## config.mk

```make
export PLATFORM = ihp-sg13g2
export DESIGN_NAME = block_drawer_flat
export DESIGN_NICKNAME = d
export VERILOG_FILES = /design/src/rtl/blockstacker_pkg.sv /design/src/rtl/block_drawer_if.sv /design/src/rtl/block_pixel_counter.sv /design/src/rtl/block_drawer.sv /design/src/flat_wrapper.sv
export SDC_FILE = /design/constraint.sdc
export NUM_CORES = 1
export LEC_CHECK = 0
export BUFFER_PORTS_ARGS = -buffer_cell sg13g2_buf_2
export CAP_MARGIN = 15
export CORE_MARGIN = 30
export CORE_UTILIZATION = 55
export DETAILED_ROUTE_END_ITERATION = 10
export GPL_ROUTABILITY_DRIVEN = 0
export MAX_ROUTING_LAYER = Metal4
export PLACE_DENSITY = 0.81
export SYNTH_ARGS = -nofsm -noshare
export SYNTH_HDL_FRONTEND = slang
export SYNTH_SLANG_ARGS = --single-unit
export TNS_END_PERCENT = 1
```

## constraint.sdc

```tcl
create_clock -name clk -period 1.4 [get_ports clk]
set_input_delay 0.42 -clock clk [delete_from_list [all_inputs] [get_ports clk]]
set_output_delay 0.42 -clock clk [all_outputs]
set_load 0.02 [all_outputs]
```

## src/rtl/blockstacker_pkg.sv

```systemverilog
// Shared definitions for the block stacker datapath: screen and block
// geometry, the colour type, and the block drawer state encoding.
package blockstacker_pkg;

    localparam int SCREEN_W = 160;
    localparam int SCREEN_H = 120;
    localparam int BLOCK_W  = 4;
    localparam int BLOCK_H  = 4;

    localparam int X_W = 8;
    localparam int Y_W = 7;

    typedef logic [2:0] colour_t;
    localparam colour_t COLOUR_BLACK = 3'b000;

    typedef enum logic [1:0] {
        IDLE,
        DRAW,
        DONE
    } drawer_state_t;

endpackage

```

## src/rtl/block_drawer_if.sv

```systemverilog
// Request/pixel bus between the x/y/colour load stage (master) and the
// block drawer (slave). The pixel side feeds the VGA adapter write port.
interface block_drawer_if;
    import blockstacker_pkg::*;

    logic                start;
    logic [X_W-1:0]      x_in;
    logic [Y_W-1:0]      y_in;
    colour_t             colour_in;

    logic                ready;
    logic [X_W-1:0]      x_out;
    logic [Y_W-1:0]      y_out;
    colour_t             colour_out;
    logic                plot;
    logic                done;

    modport master (
        output start, x_in, y_in, colour_in,
        input  ready, x_out, y_out, colour_out, plot, done
    );

    modport slave (
        input  start, x_in, y_in, colour_in,
        output ready, x_out, y_out, colour_out, plot, done
    );

endinterface

```

## src/rtl/block_pixel_counter.sv

```systemverilog
// Row-major cx/cy counter over a BLOCK_W x BLOCK_H block. Exposes the
// coordinates the counter will hold after the next enabled step, so the
// drawer can register the matching pixel in the same edge, plus 'last'
// while the counter sits on the final pixel.
module block_pixel_counter #(
    parameter int BLOCK_W = 4,
    parameter int BLOCK_H = 4,
    parameter int CXW     = (BLOCK_W > 1) ? $clog2(BLOCK_W) : 1,
    parameter int CYW     = (BLOCK_H > 1) ? $clog2(BLOCK_H) : 1
) (
    input  logic           clk,
    input  logic           reset,
    input  logic           clear,
    input  logic           en,
    output logic [CXW-1:0] nx,
    output logic [CYW-1:0] ny,
    output logic           last
);

    logic [CXW-1:0] cx;
    logic [CYW-1:0] cy;
    logic           col_wrap;
    logic           row_end;

    // Next coordinate: column wraps at BLOCK_W-1 and carries into the row.
    always_comb begin
        col_wrap = (cx == CXW'(BLOCK_W - 1));
        row_end  = (cy == CYW'(BLOCK_H - 1));
        nx       = col_wrap ? '0 : cx + 1'b1;
        ny       = cy;
        if (col_wrap) begin
            ny = row_end ? '0 : cy + 1'b1;
        end
        last     = col_wrap && row_end;
    end

    // Counter state; clear wins over enable so the block always starts at (0,0).
    always_ff @(posedge clk) begin
        if (!reset || clear) begin
            cx <= '0;
            cy <= '0;
        end else if (en) begin
            cx <= nx;
            cy <= ny;
        end
    end

endmodule

```

## src/rtl/block_drawer.sv

```systemverilog
// Block drawer: latches an origin and colour on start, then rasters a
// BLOCK_W x BLOCK_H square one pixel per clock into the VGA write port and
// pulses done afterwards. All outputs are registered.
// Optional feature: define BLOCK_DRAWER_CLIP_EN to suppress plot for pixels
// that fall outside SCREEN_W x SCREEN_H (the cycle is still spent).
module block_drawer
    import blockstacker_pkg::*;
#(
    parameter int BLOCK_W  = blockstacker_pkg::BLOCK_W,
    parameter int BLOCK_H  = blockstacker_pkg::BLOCK_H,
    parameter int SCREEN_W = blockstacker_pkg::SCREEN_W,
    parameter int SCREEN_H = blockstacker_pkg::SCREEN_H
) (
    input  logic          clk,
    input  logic          reset,
    block_drawer_if.slave bus
);

    localparam int CXW = (BLOCK_W > 1) ? $clog2(BLOCK_W) : 1;
    localparam int CYW = (BLOCK_H > 1) ? $clog2(BLOCK_H) : 1;

`ifdef BLOCK_DRAWER_CLIP_EN
    localparam bit CLIP_ON = 1'b1;
`else
    localparam bit CLIP_ON = 1'b0;
`endif

    drawer_state_t  state, state_nx;

    logic [X_W-1:0] x0;
    logic [Y_W-1:0] y0;
    colour_t        c0;

    logic [CXW-1:0] nx;
    logic [CYW-1:0] ny;
    logic           last;

    logic [X_W-1:0] base_x;
    logic [Y_W-1:0] base_y;
    colour_t        base_c;
    logic [CXW-1:0] off_x;
    logic [CYW-1:0] off_y;
    logic [X_W:0]   x_sum;
    logic [Y_W:0]   y_sum;
    logic           on_screen;
    logic           in_view;

    logic           ready_d, plot_d, done_d;
    logic [X_W-1:0] x_d;
    logic [Y_W-1:0] y_d;
    colour_t        colour_d;

    block_pixel_counter #(
        .BLOCK_W (BLOCK_W),
        .BLOCK_H (BLOCK_H),
        .CXW     (CXW),
        .CYW     (CYW)
    ) u_cnt (
        .clk   (clk),
        .reset (reset),
        .clear (state != DRAW),
        .en    (state == DRAW),
        .nx    (nx),
        .ny    (ny),
        .last  (last)
    );

    // State register.
    always_ff @(posedge clk) begin
        if (!reset) begin
            state <= IDLE;
        end else begin
            state <= state_nx;
        end
    end

    // Next state, plus the pixel that will be presented next cycle. In IDLE
    // the first pixel comes straight from the inputs since the origin latch
    // only updates at the same edge.
    always_comb begin
        state_nx = state;
        unique case (state)
            IDLE:    if (bus.start) state_nx = DRAW;
            DRAW:    if (last)      state_nx = DONE;
            DONE:                   state_nx = IDLE;
            default:                state_nx = IDLE;
        endcase

        base_x = (state == IDLE) ? bus.x_in      : x0;
        base_y = (state == IDLE) ? bus.y_in      : y0;
        base_c = (state == IDLE) ? bus.colour_in : c0;
        off_x  = (state == IDLE) ? '0 : nx;
        off_y  = (state == IDLE) ? '0 : ny;

        // Sums are one bit wider so clipping sees the true coordinate; the
        // outputs drop the top bit and wrap.
        x_sum     = {1'b0, base_x} + (X_W+1)'(off_x);
        y_sum     = {1'b0, base_y} + (Y_W+1)'(off_y);
        on_screen = (x_sum < (X_W+1)'(SCREEN_W)) && (y_sum < (Y_W+1)'(SCREEN_H));
        in_view   = !CLIP_ON || on_screen;

        ready_d  = (state_nx == IDLE);
        done_d   = (state_nx == DONE);
        plot_d   = (state_nx == DRAW) && in_view;
        x_d      = (state_nx == DRAW) ? x_sum[X_W-1:0] : '0;
        y_d      = (state_nx == DRAW) ? y_sum[Y_W-1:0] : '0;
        colour_d = (state_nx == DRAW) ? base_c : COLOUR_BLACK;
    end

    // Origin/colour latch; only a start seen while ready is taken.
    always_ff @(posedge clk) begin
        if (!reset) begin
            x0 <= '0;
            y0 <= '0;
            c0 <= COLOUR_BLACK;
        end else if (state == IDLE && bus.start) begin
            x0 <= bus.x_in;
            y0 <= bus.y_in;
            c0 <= bus.colour_in;
        end
    end

    // Registered outputs to the VGA adapter and the upstream handshake.
    always_ff @(posedge clk) begin
        if (!reset) begin
            bus.ready      <= 1'b1;
            bus.plot       <= 1'b0;
            bus.done       <= 1'b0;
            bus.x_out      <= '0;
            bus.y_out      <= '0;
            bus.colour_out <= COLOUR_BLACK;
        end else begin
            bus.ready      <= ready_d;
            bus.plot       <= plot_d;
            bus.done       <= done_d;
            bus.x_out      <= x_d;
            bus.y_out      <= y_d;
            bus.colour_out <= colour_d;
        end
    end

endmodule

```

## src/flat_wrapper.sv

```systemverilog
// flat-port wrapper written by rule: the top's interface ports become plain ports
module block_drawer_flat import blockstacker_pkg::*;
#(
    parameter int BLOCK_W  = blockstacker_pkg::BLOCK_W,
    parameter int BLOCK_H  = blockstacker_pkg::BLOCK_H,
    parameter int SCREEN_W = blockstacker_pkg::SCREEN_W,
    parameter int SCREEN_H = blockstacker_pkg::SCREEN_H
)
  (clk, reset, bus_start, bus_x_in, bus_y_in, bus_colour_in, bus_ready, bus_x_out, bus_y_out, bus_colour_out, bus_plot, bus_done);
  block_drawer_if bus_i ();
  input  logic clk;
  input  logic reset;
  input wire logic [$bits(bus_i.start)-1:0] bus_start;
  input wire logic [$bits(bus_i.x_in)-1:0] bus_x_in;
  input wire logic [$bits(bus_i.y_in)-1:0] bus_y_in;
  input wire logic [$bits(bus_i.colour_in)-1:0] bus_colour_in;
  output wire logic [$bits(bus_i.ready)-1:0] bus_ready;
  output wire logic [$bits(bus_i.x_out)-1:0] bus_x_out;
  output wire logic [$bits(bus_i.y_out)-1:0] bus_y_out;
  output wire logic [$bits(bus_i.colour_out)-1:0] bus_colour_out;
  output wire logic [$bits(bus_i.plot)-1:0] bus_plot;
  output wire logic [$bits(bus_i.done)-1:0] bus_done;
  assign bus_i.start = bus_start;
  assign bus_i.x_in = bus_x_in;
  assign bus_i.y_in = bus_y_in;
  assign bus_i.colour_in = bus_colour_in;
  assign bus_ready = bus_i.ready;
  assign bus_x_out = bus_i.x_out;
  assign bus_y_out = bus_i.y_out;
  assign bus_colour_out = bus_i.colour_out;
  assign bus_plot = bus_i.plot;
  assign bus_done = bus_i.done;
  block_drawer #(.BLOCK_W(BLOCK_W), .BLOCK_H(BLOCK_H), .SCREEN_W(SCREEN_W), .SCREEN_H(SCREEN_H)) u_core (.clk(clk), .reset(reset), .bus(bus_i));
endmodule
```

## ihp-sg13g2_excerpts/config.mk

```make
# Excerpt of ihp-sg13g2/config.mk
# The design's config.mk overrides what is set with ?=.
export DONT_USE_CELLS += \
sg13g2_lgcp_1 \
sg13g2_sighold \
sg13g2_slgcp_1 \
sg13g2_dfrbp_2
export IO_PLACER_V ?= Metal2
export IO_PLACER_H ?= Metal3
export CORE_MARGIN ?= 17.5
export PLACE_DENSITY ?= 0.65
export MIN_ROUTING_LAYER    ?= Metal2
export MAX_ROUTING_LAYER    ?= Metal5
```

## ihp-sg13g2_excerpts/tech.lef

```lef
# Excerpt of ihp-sg13g2/lef/sg13g2_tech.lef
LAYER Metal1
  TYPE ROUTING ;
  DIRECTION HORIZONTAL ;
  PITCH 0.42 ;
  WIDTH 0.16 ;
END Metal1
LAYER Metal2
  TYPE ROUTING ;
  DIRECTION VERTICAL ;
  PITCH 0.48 ;
  WIDTH 0.20 ;
END Metal2
LAYER Metal3
  TYPE ROUTING ;
  DIRECTION HORIZONTAL ;
  PITCH 0.42 ;
  WIDTH 0.20 ;
END Metal3
LAYER Metal4
  TYPE ROUTING ;
  DIRECTION VERTICAL ;
  PITCH 0.48 ;
  WIDTH 0.20 ;
END Metal4
LAYER Metal5
  TYPE ROUTING ;
  DIRECTION HORIZONTAL ;
  PITCH 0.42 ;
  WIDTH 0.20 ;
END Metal5
# Excerpt of ihp-sg13g2/lef/sg13g2_stdcell.lef
SITE CoreSite
  CLASS CORE ;
  SIZE 0.48 BY 3.78 ;
END CoreSite
```

## ihp-sg13g2_excerpts/setRC.tcl

```tcl
# Excerpt of ihp-sg13g2/setRC.tcl
# kohm/um and pF/um, for estimates until the routed wires are extracted.
set_layer_rc -layer Metal2 -resistance 2.53519E-03 -capacitance 1.69121E-04
set_layer_rc -layer Metal3 -resistance 1.54329E-03 -capacitance 1.82832E-04
set_layer_rc -layer Metal4 -resistance 6.31424E-04 -capacitance 1.66454E-04
set_layer_rc -layer Metal5 -resistance 6.84051E-04 -capacitance 8.57431E-05
set_wire_rc -signal -resistance 2.07259E-03 -capacitance 1.73072E-04
set_wire_rc -clock -resistance 2.48603E-03 -capacitance 1.44812E-04
```

## ihp-sg13g2_excerpts/cells.lib

```liberty
/* An excerpt, not the whole library; the values are those that the flow read. It holds, for a
   selection of cell families, the type with the most total area after synthesis of run 1. Some
   cells of the worst setup path after synthesis of run 1 are included. Some of that path's arcs
   have their delay table, with only the index points near the path's slews and loads. Where several
   tables fit an arc's edges, the slowest sets its delay; tables that set no delay on this path are
   left out. Further tables are examples, with their first few index points only. Other cells,
   attributes and tables are omitted. */
/* ihp-sg13g2/lib/sg13g2_stdcell_typ_1p20V_25C.lib */
library (sg13g2_stdcell_typ_1p20V_25C) {
  delay_model : table_lookup;
  capacitive_load_unit (1,pf);
  leakage_power_unit : "1pW";
  time_unit : "1ns";
  voltage_unit : "1V";
  nom_temperature : 25;
  nom_voltage : 1.2;
  operating_conditions (sg13g2_stdcell_typ_1p20V_25C) {
    process : 1;
    temperature : 25;
    voltage : 1.2;
  }
  lu_table_template (TIMING_DELAY_7x7ds1) {
    variable_1 : input_net_transition;
    variable_2 : total_output_net_capacitance;
  }
  power_lut_template (passive_POWER_7x1ds1) {
    variable_1 : input_transition_time;
  }
  cell (sg13g2_a21oi_1) {
    area : 9.072;
    pin (Y) {
      direction : "output";
      function : "!((A1*A2)+B1)";
      timing () {
        related_pin : "B1";
        timing_sense : negative_unate;
        timing_type : combinational;
        when : "(A1 * !A2)";
        cell_rise (TIMING_DELAY_7x7ds1) {
          index_1 ("0.0186, 0.0966");
          index_2 ("0.001, 0.0234");
          values ( \
            "0.0442518, 0.177882", \
            "0.0714742, 0.213119" \
          );
        }
      }
    }
    pin (A1) {
      direction : "input";
      capacitance : 0.00301392;
      rise_capacitance : 0.00298592;
      fall_capacitance : 0.00304192;
    }
    pin (A2) {
      direction : "input";
      capacitance : 0.00304949;
      rise_capacitance : 0.00309582;
      fall_capacitance : 0.00300316;
    }
    pin (B1) {
      direction : "input";
      capacitance : 0.00287829;
      rise_capacitance : 0.0029488;
      fall_capacitance : 0.00280779;
    }
  }
  cell (sg13g2_and2_1) {
    area : 9.072;
    cell_leakage_power : 137.61;
    pin (X) {
      direction : "output";
      function : "(A*B)";
    }
    pin (A) {
      direction : "input";
      capacitance : 0.00254256;
      rise_capacitance : 0.00254437;
      fall_capacitance : 0.00254074;
    }
    pin (B) {
      direction : "input";
      capacitance : 0.00253612;
      rise_capacitance : 0.0025895;
      fall_capacitance : 0.00248274;
    }
  }
  cell (sg13g2_buf_4) {
    area : 14.5152;
    pin (X) {
      direction : "output";
      function : "A";
      timing () {
        related_pin : "A";
        timing_sense : positive_unate;
        timing_type : combinational;
        cell_rise (TIMING_DELAY_7x7ds1) {
          index_1 ("0.0186, 0.0966, 0.174");
          index_2 ("0.001, 0.0936, 0.156");
          values ( \
            "0.0708627, 0.146472, 0.190494", \
            "0.112562, 0.189354, 0.233147", \
            "0.142069, 0.221334, 0.264958" \
          );
        }
      }
    }
    pin (A) {
      direction : "input";
      capacitance : 0.00370215;
      rise_capacitance : 0.0038592;
      fall_capacitance : 0.00354511;
    }
  }
  cell (sg13g2_dfrbpq_1) {
    area : 48.9888;
    cell_leakage_power : 510.516;
    pin (Q) {
      direction : "output";
      function : "IQ";
    }
    pin (CLK) {
      direction : "input";
      capacitance : 0.00276968;
      rise_capacitance : 0.00296935;
      fall_capacitance : 0.00253673;
      internal_power () {
        rise_power (passive_POWER_7x1ds1) {
          index_1 ("0.0186, 0.0966, 0.174");
          values ( \
            "0.0110468, 0.0106605, 0.0106869" \
          );
        }
      }
    }
    pin (D) {
      direction : "input";
      capacitance : 0.00141962;
      rise_capacitance : 0.00140953;
      fall_capacitance : 0.00142972;
    }
    pin (RESET_B) {
      direction : "input";
      capacitance : 0.00508666;
      rise_capacitance : 0.00509659;
      fall_capacitance : 0.00507838;
    }
    ff (IQ,IQN) {
      clear : "RESET_B'";
      clocked_on : "CLK";
      next_state : "D";
    }
  }
  cell (sg13g2_inv_2) {
    area : 7.2576;
    pin (Y) {
      direction : "output";
      function : "!(A)";
      timing () {
        related_pin : "A";
        timing_sense : negative_unate;
        timing_type : combinational;
        cell_rise (TIMING_DELAY_7x7ds1) {
          index_1 ("0.0186, 0.0966");
          index_2 ("0.001, 0.0468, 0.078");
          values ( \
            "0.0178818, 0.0843021, 0.127549", \
            "0.0336635, 0.126716, 0.171697" \
          );
        }
      }
    }
    pin (A) {
      direction : "input";
      capacitance : 0.00567488;
      rise_capacitance : 0.0057764;
      fall_capacitance : 0.00557335;
    }
  }
  cell (sg13g2_mux2_1) {
    area : 18.144;
    cell_leakage_power : 246.339;
    pin (X) {
      direction : "output";
      function : "(!S*A0)+(S*A1)";
    }
    pin (A0) {
      direction : "input";
      capacitance : 0.00278055;
      rise_capacitance : 0.00282301;
      fall_capacitance : 0.00273808;
    }
    pin (A1) {
      direction : "input";
      capacitance : 0.00288461;
      rise_capacitance : 0.0029269;
      fall_capacitance : 0.00284232;
    }
    pin (S) {
      direction : "input";
      capacitance : 0.00505031;
      rise_capacitance : 0.00509659;
      fall_capacitance : 0.00500403;
    }
  }
  cell (sg13g2_nor2b_1) {
    area : 9.072;
    pin (Y) {
      direction : "output";
      function : "!(A+!B_N)";
      timing () {
        related_pin : "B_N";
        timing_sense : positive_unate;
        timing_type : combinational;
        cell_rise (TIMING_DELAY_7x7ds1) {
          index_1 ("0.0186, 0.0966");
          index_2 ("0.001, 0.0234");
          values ( \
            "0.0718906, 0.203199", \
            "0.105429, 0.236985" \
          );
        }
      }
    }
    pin (A) {
      direction : "input";
      capacitance : 0.00292348;
      rise_capacitance : 0.00299738;
      fall_capacitance : 0.00284958;
    }
    pin (B_N) {
      direction : "input";
      capacitance : 0.00226593;
      rise_capacitance : 0.00229613;
      fall_capacitance : 0.00223574;
    }
  }
  cell (sg13g2_o21ai_1) {
    area : 9.072;
    pin (Y) {
      direction : "output";
      function : "!((A1+A2)*B1)";
      timing () {
        related_pin : "B1";
        timing_sense : negative_unate;
        timing_type : combinational;
        when : "(!A1 * A2)";
        cell_fall (TIMING_DELAY_7x7ds1) {
          index_1 ("0.0186, 0.0966");
          index_2 ("0.001, 0.0234, 0.039");
          values ( \
            "0.0305325, 0.125421, 0.189685", \
            "0.0513187, 0.164905, 0.230136" \
          );
        }
      }
    }
    pin (A1) {
      direction : "input";
      capacitance : 0.00337155;
      rise_capacitance : 0.00346418;
      fall_capacitance : 0.00327892;
    }
    pin (A2) {
      direction : "input";
      capacitance : 0.0033406;
      rise_capacitance : 0.00352754;
      fall_capacitance : 0.00315366;
    }
    pin (B1) {
      direction : "input";
      capacitance : 0.00320963;
      rise_capacitance : 0.00329962;
      fall_capacitance : 0.00311964;
    }
  }
  cell (sg13g2_or2_1) {
    area : 9.072;
    pin (X) {
      direction : "output";
      function : "(A+B)";
      timing () {
        related_pin : "A";
        timing_sense : positive_unate;
        timing_type : combinational;
        cell_fall (TIMING_DELAY_7x7ds1) {
          index_1 ("0.0186, 0.0966, 0.174");
          index_2 ("0.001, 0.0234");
          values ( \
            "0.0927283, 0.157376", \
            "0.122088, 0.187558", \
            "0.142595, 0.209748" \
          );
        }
      }
    }
    pin (A) {
      direction : "input";
      capacitance : 0.00246875;
      rise_capacitance : 0.0024593;
      fall_capacitance : 0.00247819;
    }
    pin (B) {
      direction : "input";
      capacitance : 0.00229712;
      rise_capacitance : 0.00234896;
      fall_capacitance : 0.00224527;
    }
  }
  cell (sg13g2_xor2_1) {
    area : 14.5152;
    cell_leakage_power : 184.817;
    pin (X) {
      direction : "output";
      function : "(A^B)";
    }
    pin (A) {
      direction : "input";
      capacitance : 0.00574527;
      rise_capacitance : 0.00581365;
      fall_capacitance : 0.00567688;
    }
    pin (B) {
      direction : "input";
      capacitance : 0.00513561;
      rise_capacitance : 0.00521677;
      fall_capacitance : 0.00505445;
    }
  }
}
```

# After elaboration in Yosys (flattened, before gate mapping)
# Cells that the tools add are included.
# W data, S select, Z words.
[op_classes] eq_ne=6 n_mux=11 n_addsub=4 n_reduce_logical=7
[op_table] cell="$mux W2" n=7
[op_table] cell="$add A8 B2 Y8" n=1
[op_table] cell="$mux W8" n=1
[op_table] cell="$add A7 B2 Y7" n=1
[op_table] cell="$mux W7" n=1
[op_table] cell="$eq A2 B2 Y1 const B" n=3
[op_table] cell="$add A2 B1 Y2 const B" n=2
[op_table] cell="$eq A2 B1 Y1 const B" n=2
[op_table] cell="$logic_not A2 Y1" n=2
[op_table] cell="$pmux W2 S2" n=1
[op_table] cell="$mux W3" n=1
[op_table] cell="$logic_and A1 B1 Y1" n=2
[op_table] cell="$ne A2 B1 Y1 const B" n=1
[op_table] cell="$reduce_and A2 Y1" n=1
[op_table] cell="$logic_not A1 Y1" n=1
[op_table] cell="$logic_or A1 B1 Y1" n=1
[totals] ff_bits=45 word_cells=40 input_bits=21 output_inout_bits=21

# Depth between registers and ports, before layout
# Gate-level depths: netlist of run 1.
[depth] ltp_word=6 mapped_depth=9 depth_no_buf=6

# Modules after synthesis
# From an unflattened synthesis of run 1, not the netlist that was laid out.
[hier_totals] cells_unflattened=204 hier_area_um2=3866.5
[modules_own_cells] module="block_drawer" seq_area_each_um2=1910.6 n_inst=1 area_per_inst_um2=3438.3 cells_per_inst=178
[modules_own_cells] module="block_pixel_counter" seq_area_each_um2=196.0 n_inst=1 area_per_inst_um2=428.2 cells_per_inst=26

# Worst setup path before layout of run 1
# No wires, ideal clock.
[synth_timing] path_type="input -> register" from="input reset" to="register u_core.bus.x_out[6] (netlist name)" arrival_ns=1.093 setup_slack_ns=0.184 stages=9 n_path_buf=3 setup_ns=0.123 cell_sequence="buf_8 nor2b_1 o21ai_1 or2_1 buf_4 inv_2 buf_4 o21ai_1 a21oi_1"
[synth_via] elab_chain_cells=1
[synth_lines] item="start, declared" line="flat_wrapper.sv:12" rtl="input logic reset;"
[synth_lines] item="$reduce_and A2 Y1 (no line)"
# No other way between the ends.
# A chain may end at the register's enable or synchronous reset.

# Final worst setup path of run 1
[layout_timing] from="register u_core.u_cnt.cy[1]" to="register u_core.bus.y_out[3] (netlist name)"
[layout_via] elab_chain_cells=6 elab_cells_between_ends=11 classes_between="2 x add/sub; 2 x eq/ne; 5 x mux; 2 x reduce/logical"
[layout_lines] item="start, declared" line="block_pixel_counter.sv:21" rtl="logic [CYW-1:0] cy;"
[layout_lines] item="start signal, assigned" line="block_pixel_counter.sv:44" rtl="cy <= ny;"
[layout_lines] item="parallel branches: the longest is 6 deep, another holds $add A7 B2 Y7"
# Parallel ways; which one is timed is not known.

# Cells and area after synthesis of run 1, for the excerpt's cell types
[synth_cells_by_type] lib_cell="dfrbpq_1" n=43 area_um2=2106.5
[synth_cells_by_type] lib_cell="mux2_1" n=19 area_um2=344.7
[synth_cells_by_type] lib_cell="and2_1" n=23 area_um2=208.7
[synth_cells_by_type] lib_cell="xor2_1" n=11 area_um2=159.7
[synth_cells_by_type] lib_cell="a21oi_1" n=16 area_um2=145.2
[synth_cells_by_type] lib_cell="o21ai_1" n=16 area_um2=145.2
[synth_cells_by_type] lib_cell="buf_4" n=3 area_um2=43.5
[synth_cells_by_type] lib_cell="or2_1" n=3 area_um2=27.2
[synth_cells_by_type] lib_cell="nor2b_1" n=1 area_um2=9.1
[synth_cells_by_type] lib_cell="inv_2" n=1 area_um2=7.3
[synth_cells_by_type] lib_cell="other types (18)" n=68 area_um2=665.8
[synth_cells_by_type] lib_cell="all cells" n=204 area_um2=3862.8

# Slew, load and delay along the worst setup path after synthesis of run 1
# No wires, ideal clock.
[synth_path_start] path_type="input -> register" port_arrival_ns=0.4200
[synth_path_arcs] lib_cell="buf_8" arc="A -> X" edge_in_out="rise -> rise" input_transition_ns=0.0000 output_load_pF=0.0249 arc_delay_ns=0.0562 t_out_ns=0.4762
[synth_path_arcs] lib_cell="nor2b_1" arc="B_N -> Y" edge_in_out="rise -> rise" input_transition_ns=0.0251 output_load_pF=0.0064 arc_delay_ns=0.1063 t_out_ns=0.5825
[synth_path_arcs] lib_cell="o21ai_1" arc="B1 -> Y" edge_in_out="rise -> fall" input_transition_ns=0.0834 output_load_pF=0.0039 arc_delay_ns=0.0621 t_out_ns=0.6446
[synth_path_arcs] lib_cell="or2_1" arc="A -> X" edge_in_out="fall -> fall" input_transition_ns=0.0558 output_load_pF=0.0036 arc_delay_ns=0.1141 t_out_ns=0.7588
[synth_path_arcs] lib_cell="buf_4" arc="A -> X" edge_in_out="fall -> fall" input_transition_ns=0.0301 output_load_pF=0.0279 arc_delay_ns=0.0866 t_out_ns=0.8454
[synth_path_arcs] lib_cell="inv_2" arc="A -> Y" edge_in_out="fall -> rise" input_transition_ns=0.0363 output_load_pF=0.0134 arc_delay_ns=0.0411 t_out_ns=0.8864
[synth_path_arcs] lib_cell="buf_4" arc="A -> X" edge_in_out="rise -> rise" input_transition_ns=0.0374 output_load_pF=0.0304 arc_delay_ns=0.1050 t_out_ns=0.9914
[synth_path_arcs] lib_cell="o21ai_1" arc="B1 -> Y" edge_in_out="rise -> fall" input_transition_ns=0.0476 output_load_pF=0.0028 arc_delay_ns=0.0465 t_out_ns=1.0379
[synth_path_arcs] lib_cell="a21oi_1" arc="B1 -> Y" edge_in_out="fall -> rise" input_transition_ns=0.0432 output_load_pF=0.0014 arc_delay_ns=0.0553 t_out_ns=1.0932
[synth_capture] arrival_ns=1.0932 required_ns=1.2768 setup_slack_ns=0.1835

==> key figures, run 1 <==
Routing
  – Metal4 routed WL: ~110 µm
  – WL final: between 6000 and 7000 µm
  – Vias post-DR: roughly 1600
  – Post-DRT Antenna Nets: 0
  – DRT Pass-1 Iters: 4
  – Drt via density: roughly 5.3
  – Initial DRC count: 105
  – Wl on Metal2: between 4000 and 5000 µm
  – WL Metal3: roughly 2800 µm
  – DR DRC count: 0
  – Wire per inst: approximately 23 µm

Yosys
  – Cell taking the most area after synthesis: dfrbpq_1
  – Ys flop type: dfrbpq_1
  – Yosys warns: 1
  – Netlist Area Pre-Place: 3860 µm²
  – Main area contributors after synthesis: dfrbpq_1, mux2_1, and2_1
  – Cell count after synthesis: just over 200
  – Post-synth top cells: dfrbpq_1, and2_1, mux2_1
  – Synth cell types: 28
  – Number of synthesized register bits: 43
  – Sequential-to-total area share from yosys stat: 0.545
  – Post-synth top area share: 0.545
  – Syn avg cell area: about 19 µm²
  – Most frequent cell after synthesis: dfrbpq_1

Worst setup path
  – Critical path launch point type: register
  – CP Capture Type: register
  – CP Data Required Time: 1.51 ns
  – WP data arrival: ~1.4 ns
  – Crit path kind: register to register
  – Crit Path Max Fanout: 8

Global routing
  – GR Layer Usage Metal4: 0
  – Gr busiest metal: Metal2
  – Metal3 usage: 0.0658
  – Metal2 GRT Util: 0.138
  – GRT overflow: 0
  – Vias in the first global route: about 1600
  – Tot GR Track Use: 0.0678
  – Largest net degree at the start of global routing: 9
  – Initial antenna violation count: 0
  – First-pass GRT wire length: 10600 µm

Layout
  – Share of cells above drive strength 1: 0.178
  – End-of-flow core utilization: 0.671
  – Area delta synth->final: 20.7%
  – Final Cell Area: between 4000 and 5000 µm²
  – Nets@finish: 322
  – # diodes: 0

Placement
  – Placed inst area: 4510 µm²
  – DP Wirelength: roughly 5600 µm
  – Post-place setup slack: roughly 0.013 ns
  – IO Port Bufs: 41

STA
  – Max Clock Skew: around 0.0026 ns
  – Final setup margin: roughly 0.13 ns
  – Worst-Margin Slew: roughly 0.25 ns
  – Final critical-path share of the clock period: 0.909
  – Final hold viol count: 0
  – F_max: around 0.79 GHz
  – RSZ-0062 raised after global routing: no
  – Max Slew Vio Count: 0
  – Max-fanout violation count: 0
  – Hold slack final: about 0.31 ns
  – Min Tclk post-route: 1.27 ns
  – Setup_tns: 0 ns
  – Headroom to the max-slew limit: 0.899
  – Final Setup Violations: 0

Floorplan
  – Die ar.: 20700 µm²
  – # IOs: 42
  – Core area: approximately 6900 µm²
  – Rows: 22
  – Die Wd: around 140 µm
  – Starting Density: 0.556
  – N_taps: 0
  – Die Y-Extent: roughly 140 µm

CTS
  – Cts repair resizes: 0
  – H-tree depth: 3
  – CTS tree: done
  – Root buf cell: buf_4
  – CTS Buf Count: 9
  – Clk Latency, worst-skew pair: approximately 0.23 ns
  – Count of clock tree sinks: 43
  – Post-CTS Setup Bufs: 0
  – Hold_buf cts: 0
  – Reg clk slew, reported paths: around 0.04 ns
  – Max clock buf depth: 2

Power and ir drop
  – Switching Fraction: 0.168
  – Power Internal: around 2.1 mW
  – Peak VDD IR: approximately 5.0 mV
  – Combinational share of power: 0.095
  – Leak pwr: between 150 and 200 nW
  – Power per cell area: around 540 nW/µm²
  – Sequential Power Share: 0.700
  – Clock power frac: 0.205
  – Sw Pwr: ~420 µW

Job
  – Max Cap Viol: 0

Outcome
  – Outcome: finished clean

Min path
  – Hold WC Path Type: register to register
==> layer usage <==
layer / vias up / part of all wire
Metal5: - / 0
Metal4: 0 / 0.016
Metal3: 21 / 0.40
Metal2: 702 / 0.58
Metal1: 879 / -
==> state kept, by name (all words and copies together) (netlist names) <==
signal and cells:
u_core.u_cnt.cx 2, u_core.u_cnt.cy 2, u_core.c0 3, u_core.bus.x_out 8, u_core.y0 7, u_core.bus.y_out 7
u_core.bus.ready 1, u_core.bus.colour_out 3, u_core.bus.done 1, u_core.x0 8, u_core.bus.plot 1
==> per-stage QoR <==
step                      total power [mW]  instances
after floorplan                       1.94        246
after global placement                2.01        290
after detailed placement              2.02        290
after CTS                             2.54        304
after global routing                  2.61        304
final                                 2.52        304
==> area by class of cell <==
type	instances	area [µm²]
clock buffer	9	131
clock inverter	5	27.2
fill	363	2280
inverter	2	12.7
multi-input combinational	146	1580
sequential	43	2110
tie	43	312
timing repair buffer	56	497
==> critical path, cell delays in order (launching register included) <==
cell	delay, ns
dfrbpq_1	0.25
nand4_1	0.27
a21oi_1	0.12
or2_1	0.17
inv_2	0.11
buf_2	0.13
o21ai_1	0.05
a21oi_1	0.05
==> logic make-up after synthesis <==
| kind of cell | count (synthesis) | synth area share |
|---|---|---|
| muxes | 19 | 0.0892 |
| and+or+nand+nor | 75 | 0.171 |
| xor gates and xnor gates | 17 | 0.0639 |
| DFF | 43 | 0.545 |
| other | 1 | 0.00188 |
| buffers and inverters | 14 | 0.0446 |
| AOI/OAI and AO/OA | 35 | 0.0845 |
==> path summary, 6_finish.rpt <==
kind / startpoint / end / slack (ns) / depth (start not counted)
hold / removal: u_core.c0[0] / u_core.bus.colour_out[0] / 0.31 / 2
setup reg to reg: u_core.u_cnt.cy[1] / u_core.bus.y_out[3] / 0.13 / 7
setup / recovery: u_core.u_cnt.cy[1] / u_core.bus.y_out[3] / 0.13 / 7
hold reg to reg: u_core.c0[0] / u_core.bus.colour_out[0] / 0.31 / 2
==> cells in the final DEF (no fill, tap or decap), drive strengths merged <==
cell type,synthesis,layout
nand3,7,7
inv,2,7
and3,1,1
nor2,12,12
or4,1,1
dfrbpq,43,43
and4,1,1
nand2b,1,1
a21oi,16,16
or3,1,1
tiehi,1,43
nand2,16,16
nor2b,1,1
xor2,11,11
xnor2,6,6
nand4,6,6
mux2,19,19
buf,12,65
and2,23,23
a21o,2,2
or2,3,3
o21ai,16,16
nor3,2,2
a22oi,1,1
==> power by group through the flow <==
stage / sequential (mW) / combinational (mW) / clock [mW]
2_1_floorplan: 1.79 / 0.145 / 0
3_3_place_gp: 1.78 / 0.235 / 0
3_5_place_dp: 1.78 / 0.238 / 0
4_1_cts: 1.76 / 0.240 / 0.537
5_1_grt: 1.76 / 0.263 / 0.580
6_report: 1.76 / 0.239 / 0.516
(Power assumes the default switching activity.)
==> run 2, diff against run 1 <==
Settings changed: CAP_MARGIN 15 to unset, PLACE_DENSITY 0.81 to 0.85.
==> run 2 against run 1 <==
Routed wire length increased by 1.2%. Flip-flop and latch count unchanged. Fmax increased by 2.0%. Count of clock-buffer cells in the layout unchanged. Final cell count decreased by 0.33%. Global-route usage decreased by 0.082 points. Clock skew increased by 0.0028 ns. Critical path type unchanged.
==> key figures, run 2 (same netlist as run 1, synthesis figures left out) <==
Outcome
  – Outcome: finished clean

Worst setup path
  – CP max stage cell: nand4_1
  – Worst R2R Setup Slack: 0.15 ns (+0.03 ns)
  – Reg2reg start: u_core.u_cnt.cy[1]
  – Critical path launch point type: register
  – CP Data Required Time: 1.51 ns (about the same)
  – WP data arrival: 1.36 ns (-0.02 ns)
  – Crit Path Max Fanout: 8 (unchanged)
  – Worst setup path start: u_core.u_cnt.cy[1]
  – CP Capture Type: register
  – Reg2Reg Depth: 7 (unchanged)
  – Crit-path max cell delay: 0.29 ns (+0.02 ns)
  – Crit path kind: register to register
  – Crit path cell chain: nand4_1 -> a21oi_1 -> or2_1 -> inv_2 -> buf_8 -> o21ai_1 -> a21oi_1
  – Reg-to-Reg End: u_core.bus.y_out[2]
  – Most used cell, CP: a21oi_1

Power and ir drop
  – Sw Pwr: 431 µW (+1.8%)
  – Peak VDD IR: 3.43 mV (-32%)
  – Leak pwr: 162 nW (+1.7%)
  – Total power: 2.53 mW (+0.54%)
  – Power per cell area: 540 nW/µm² (about the same)
  – Switching Fraction: 0.171 (+0.00218)
  – Clock power frac: 0.206 (about the same)
  – Power Internal: 2.10 mW (+0.27%)
  – Combinational share of power: 0.098 (+0.003)
  – Sequential Power Share: 0.696 (-0.004)

Routing
  – Metal4 routed WL: 115 µm (+2.7%)
  – Post-DRT Antenna Nets: 0 (unchanged)
  – DR DRC count: 0 (unchanged)
  – WL Metal3: 2890 µm (+5.0%)
  – Wl on Metal2: 3980 µm (-1.5%)
  – Vias post-DR: 1579 (-1.4%)
  – DRT Pass-1 Iters: 4 (unchanged)
  – Max layer used: Metal4
  – Drt via density: 5.21 (-1.1%)
  – WL final: 6990 µm (+1.2%)
  – Wire per inst: 23.1 µm (+1.5%)
  – Initial DRC count: 70 (-33%)

CTS
  – Post-CTS Setup Bufs: 0 (unchanged)
  – Hold_buf cts: 0 (unchanged)
  – Cts repair resizes: 0 (unchanged)
  – Count of clock tree sinks: 43 (unchanged)
  – Max clock buf depth: 2 (unchanged)
  – CTS tree: done
  – Reg clk slew, reported paths: 0.05 ns (about the same)
  – CTS Buf Count: 9 (unchanged)
  – Root buf cell: buf_4
  – H-tree depth: 3 (unchanged)
  – Clk Latency, worst-skew pair: 0.23 ns (about the same)

Global routing
  – Tot GR Track Use: 0.0669 (-0.000825)
  – Initial antenna violation count: 0 (unchanged)
  – Vias in the first global route: 1638 (+1.2%)
  – First-pass GRT wire length: 10800 µm (+2.4%)
  – GRT overflow: 0 (unchanged)
  – Largest net degree at the start of global routing: 9 (unchanged)

Min path
  – Min-delay src: u_core.c0[1]
  – Hold Path Sink: u_core.bus.colour_out[1]
  – Hold WC Path Type: register to register
  – Hold Crit Depth: 2 (unchanged)

Layout
  – Nets@finish: 321 (-0.31%)
  – Post-Layout Cell Count: 303 (-0.33%)
  – Area of the multi-input gates: 1580 µm² (unchanged)
  – Most frequent cells in the layout: dfrbpq_1, tiehi, buf_2, and2_1, mux2_1
  – Area delta synth->final: 21.4%
  – Biggest registers after layout: u_core.bus.x_out (8), u_core.x0 (8)
  – Seq. cell area: 2110 µm² (unchanged)
  – Final Cell Area: 4690 µm² (+0.54%)
  – End-of-flow core utilization: 0.675 (+0.00366)
  – Fill cells: 351 (-3.3%)
  – # diodes: 0 (unchanged)
  – Share of cells above drive strength 1: 0.178 (+0.000586)

Floorplan
  – # IOs: 42 (unchanged)
  – Die Wd: 144 µm (unchanged)
  – N_taps: 0 (unchanged)
  – Die ar.: 20700 µm² (unchanged)
  – Starting Density: 0.556 (unchanged)
  – Die Y-Extent: 144 µm (unchanged)
  – Core area: 6950 µm² (unchanged)
  – Rows: 22 (unchanged)

Placement
  – Dpl cells: 289 (-0.34%)
  – Placed inst area: 4530 µm² (+0.56%)
  – IO Port Bufs: 41 (unchanged)
  – Post-place setup slack: 0.0907 ns (+0.0774 ns)
  – DP Wirelength: 5590 µm (-0.95%)

STA
  – F_max: 0.801 GHz (+2.0%)
  – Min Tclk post-route: 1.25 ns (-0.0252 ns)
  – Max Slew Vio Count: 0 (unchanged)
  – Final hold viol count: 0 (unchanged)
  – RSZ-0062 raised after global routing: no
  – Final setup margin: 0.152 ns (+0.0252 ns)
  – Max Clock Skew: 0.00541 ns (+0.00278 ns)
  – Headroom to the max-slew limit: 0.870 (-0.0286)
  – Hold slack final: 0.300 ns (-0.00587 ns)
  – Setup_tns: 0 ns (unchanged)
  – Max-fanout violation count: 0 (unchanged)
  – Final Setup Violations: 0 (unchanged)
  – Final critical-path share of the clock period: 0.891 (-0.0180)
  – Worst-Margin Slew: 0.325 ns (+0.0717 ns)

Job
  – Max Cap Viol: 0 (unchanged)
[run 2: cell count changes in the layout (fill, tap and decap cells not counted), sizes merged]
cell,before,now
buf,65,64
[run 2: cell type report]
cell class | instances | area share
sequential | 43 | 0.449
inverter | 2 | 0.00271
clock buffer | 9 | 0.0279
multi-input combinational | 146 | 0.336
clock inverter | 5 | 0.00580
tie | 43 | 0.0666
timing repair buffer | 55 | 0.111
[run 2: power groups by stage]
stage	Combinational [mW]	Clock [mW]	Sequential [mW]
2_1_floorplan	0.145	0	1.79
3_3_place_gp	0.241	0	1.78
3_5_place_dp	0.246	0	1.78
4_1_cts	0.248	0.539	1.76
5_1_grt	0.272	0.588	1.76
6_report	0.247	0.522	1.76
[run 2: worst max-delay path, delay by kind of cell (launching register included)]
kind                   cells  cell delay, ns
and+or+nand+nor            2            0.44
AOI/OAI and AO/OA          3            0.21
DFF                        1            0.25
buffers and inverters      2            0.22
[run 2: worst max path at each step]
stage | endpoint | slack, ns | cells past startpoint
after detailed placement | u_core.bus.y_out[2] | 0.09 | 8
after global placement | u_core.y0[0] | 0.12 | 5
final | u_core.bus.y_out[2] | 0.15 | 7
after CTS | u_core.bus.y_out[2] | 0.15 | 7
after floorplan | u_core.bus.x_out[6] | 0.18 | 9
after global routing | u_core.bus.y_out[5] | 0.07 | 7
[run 2: layer usage]
| metal | track usage | vias up |
|---|---|---|
| Metal4 | 0 | 0 |
| Metal3 | 0.0739 | 30 |
| Metal1 | - | 880 |
| Metal2 | 0.125 | 669 |
| Metal5 | - | - |
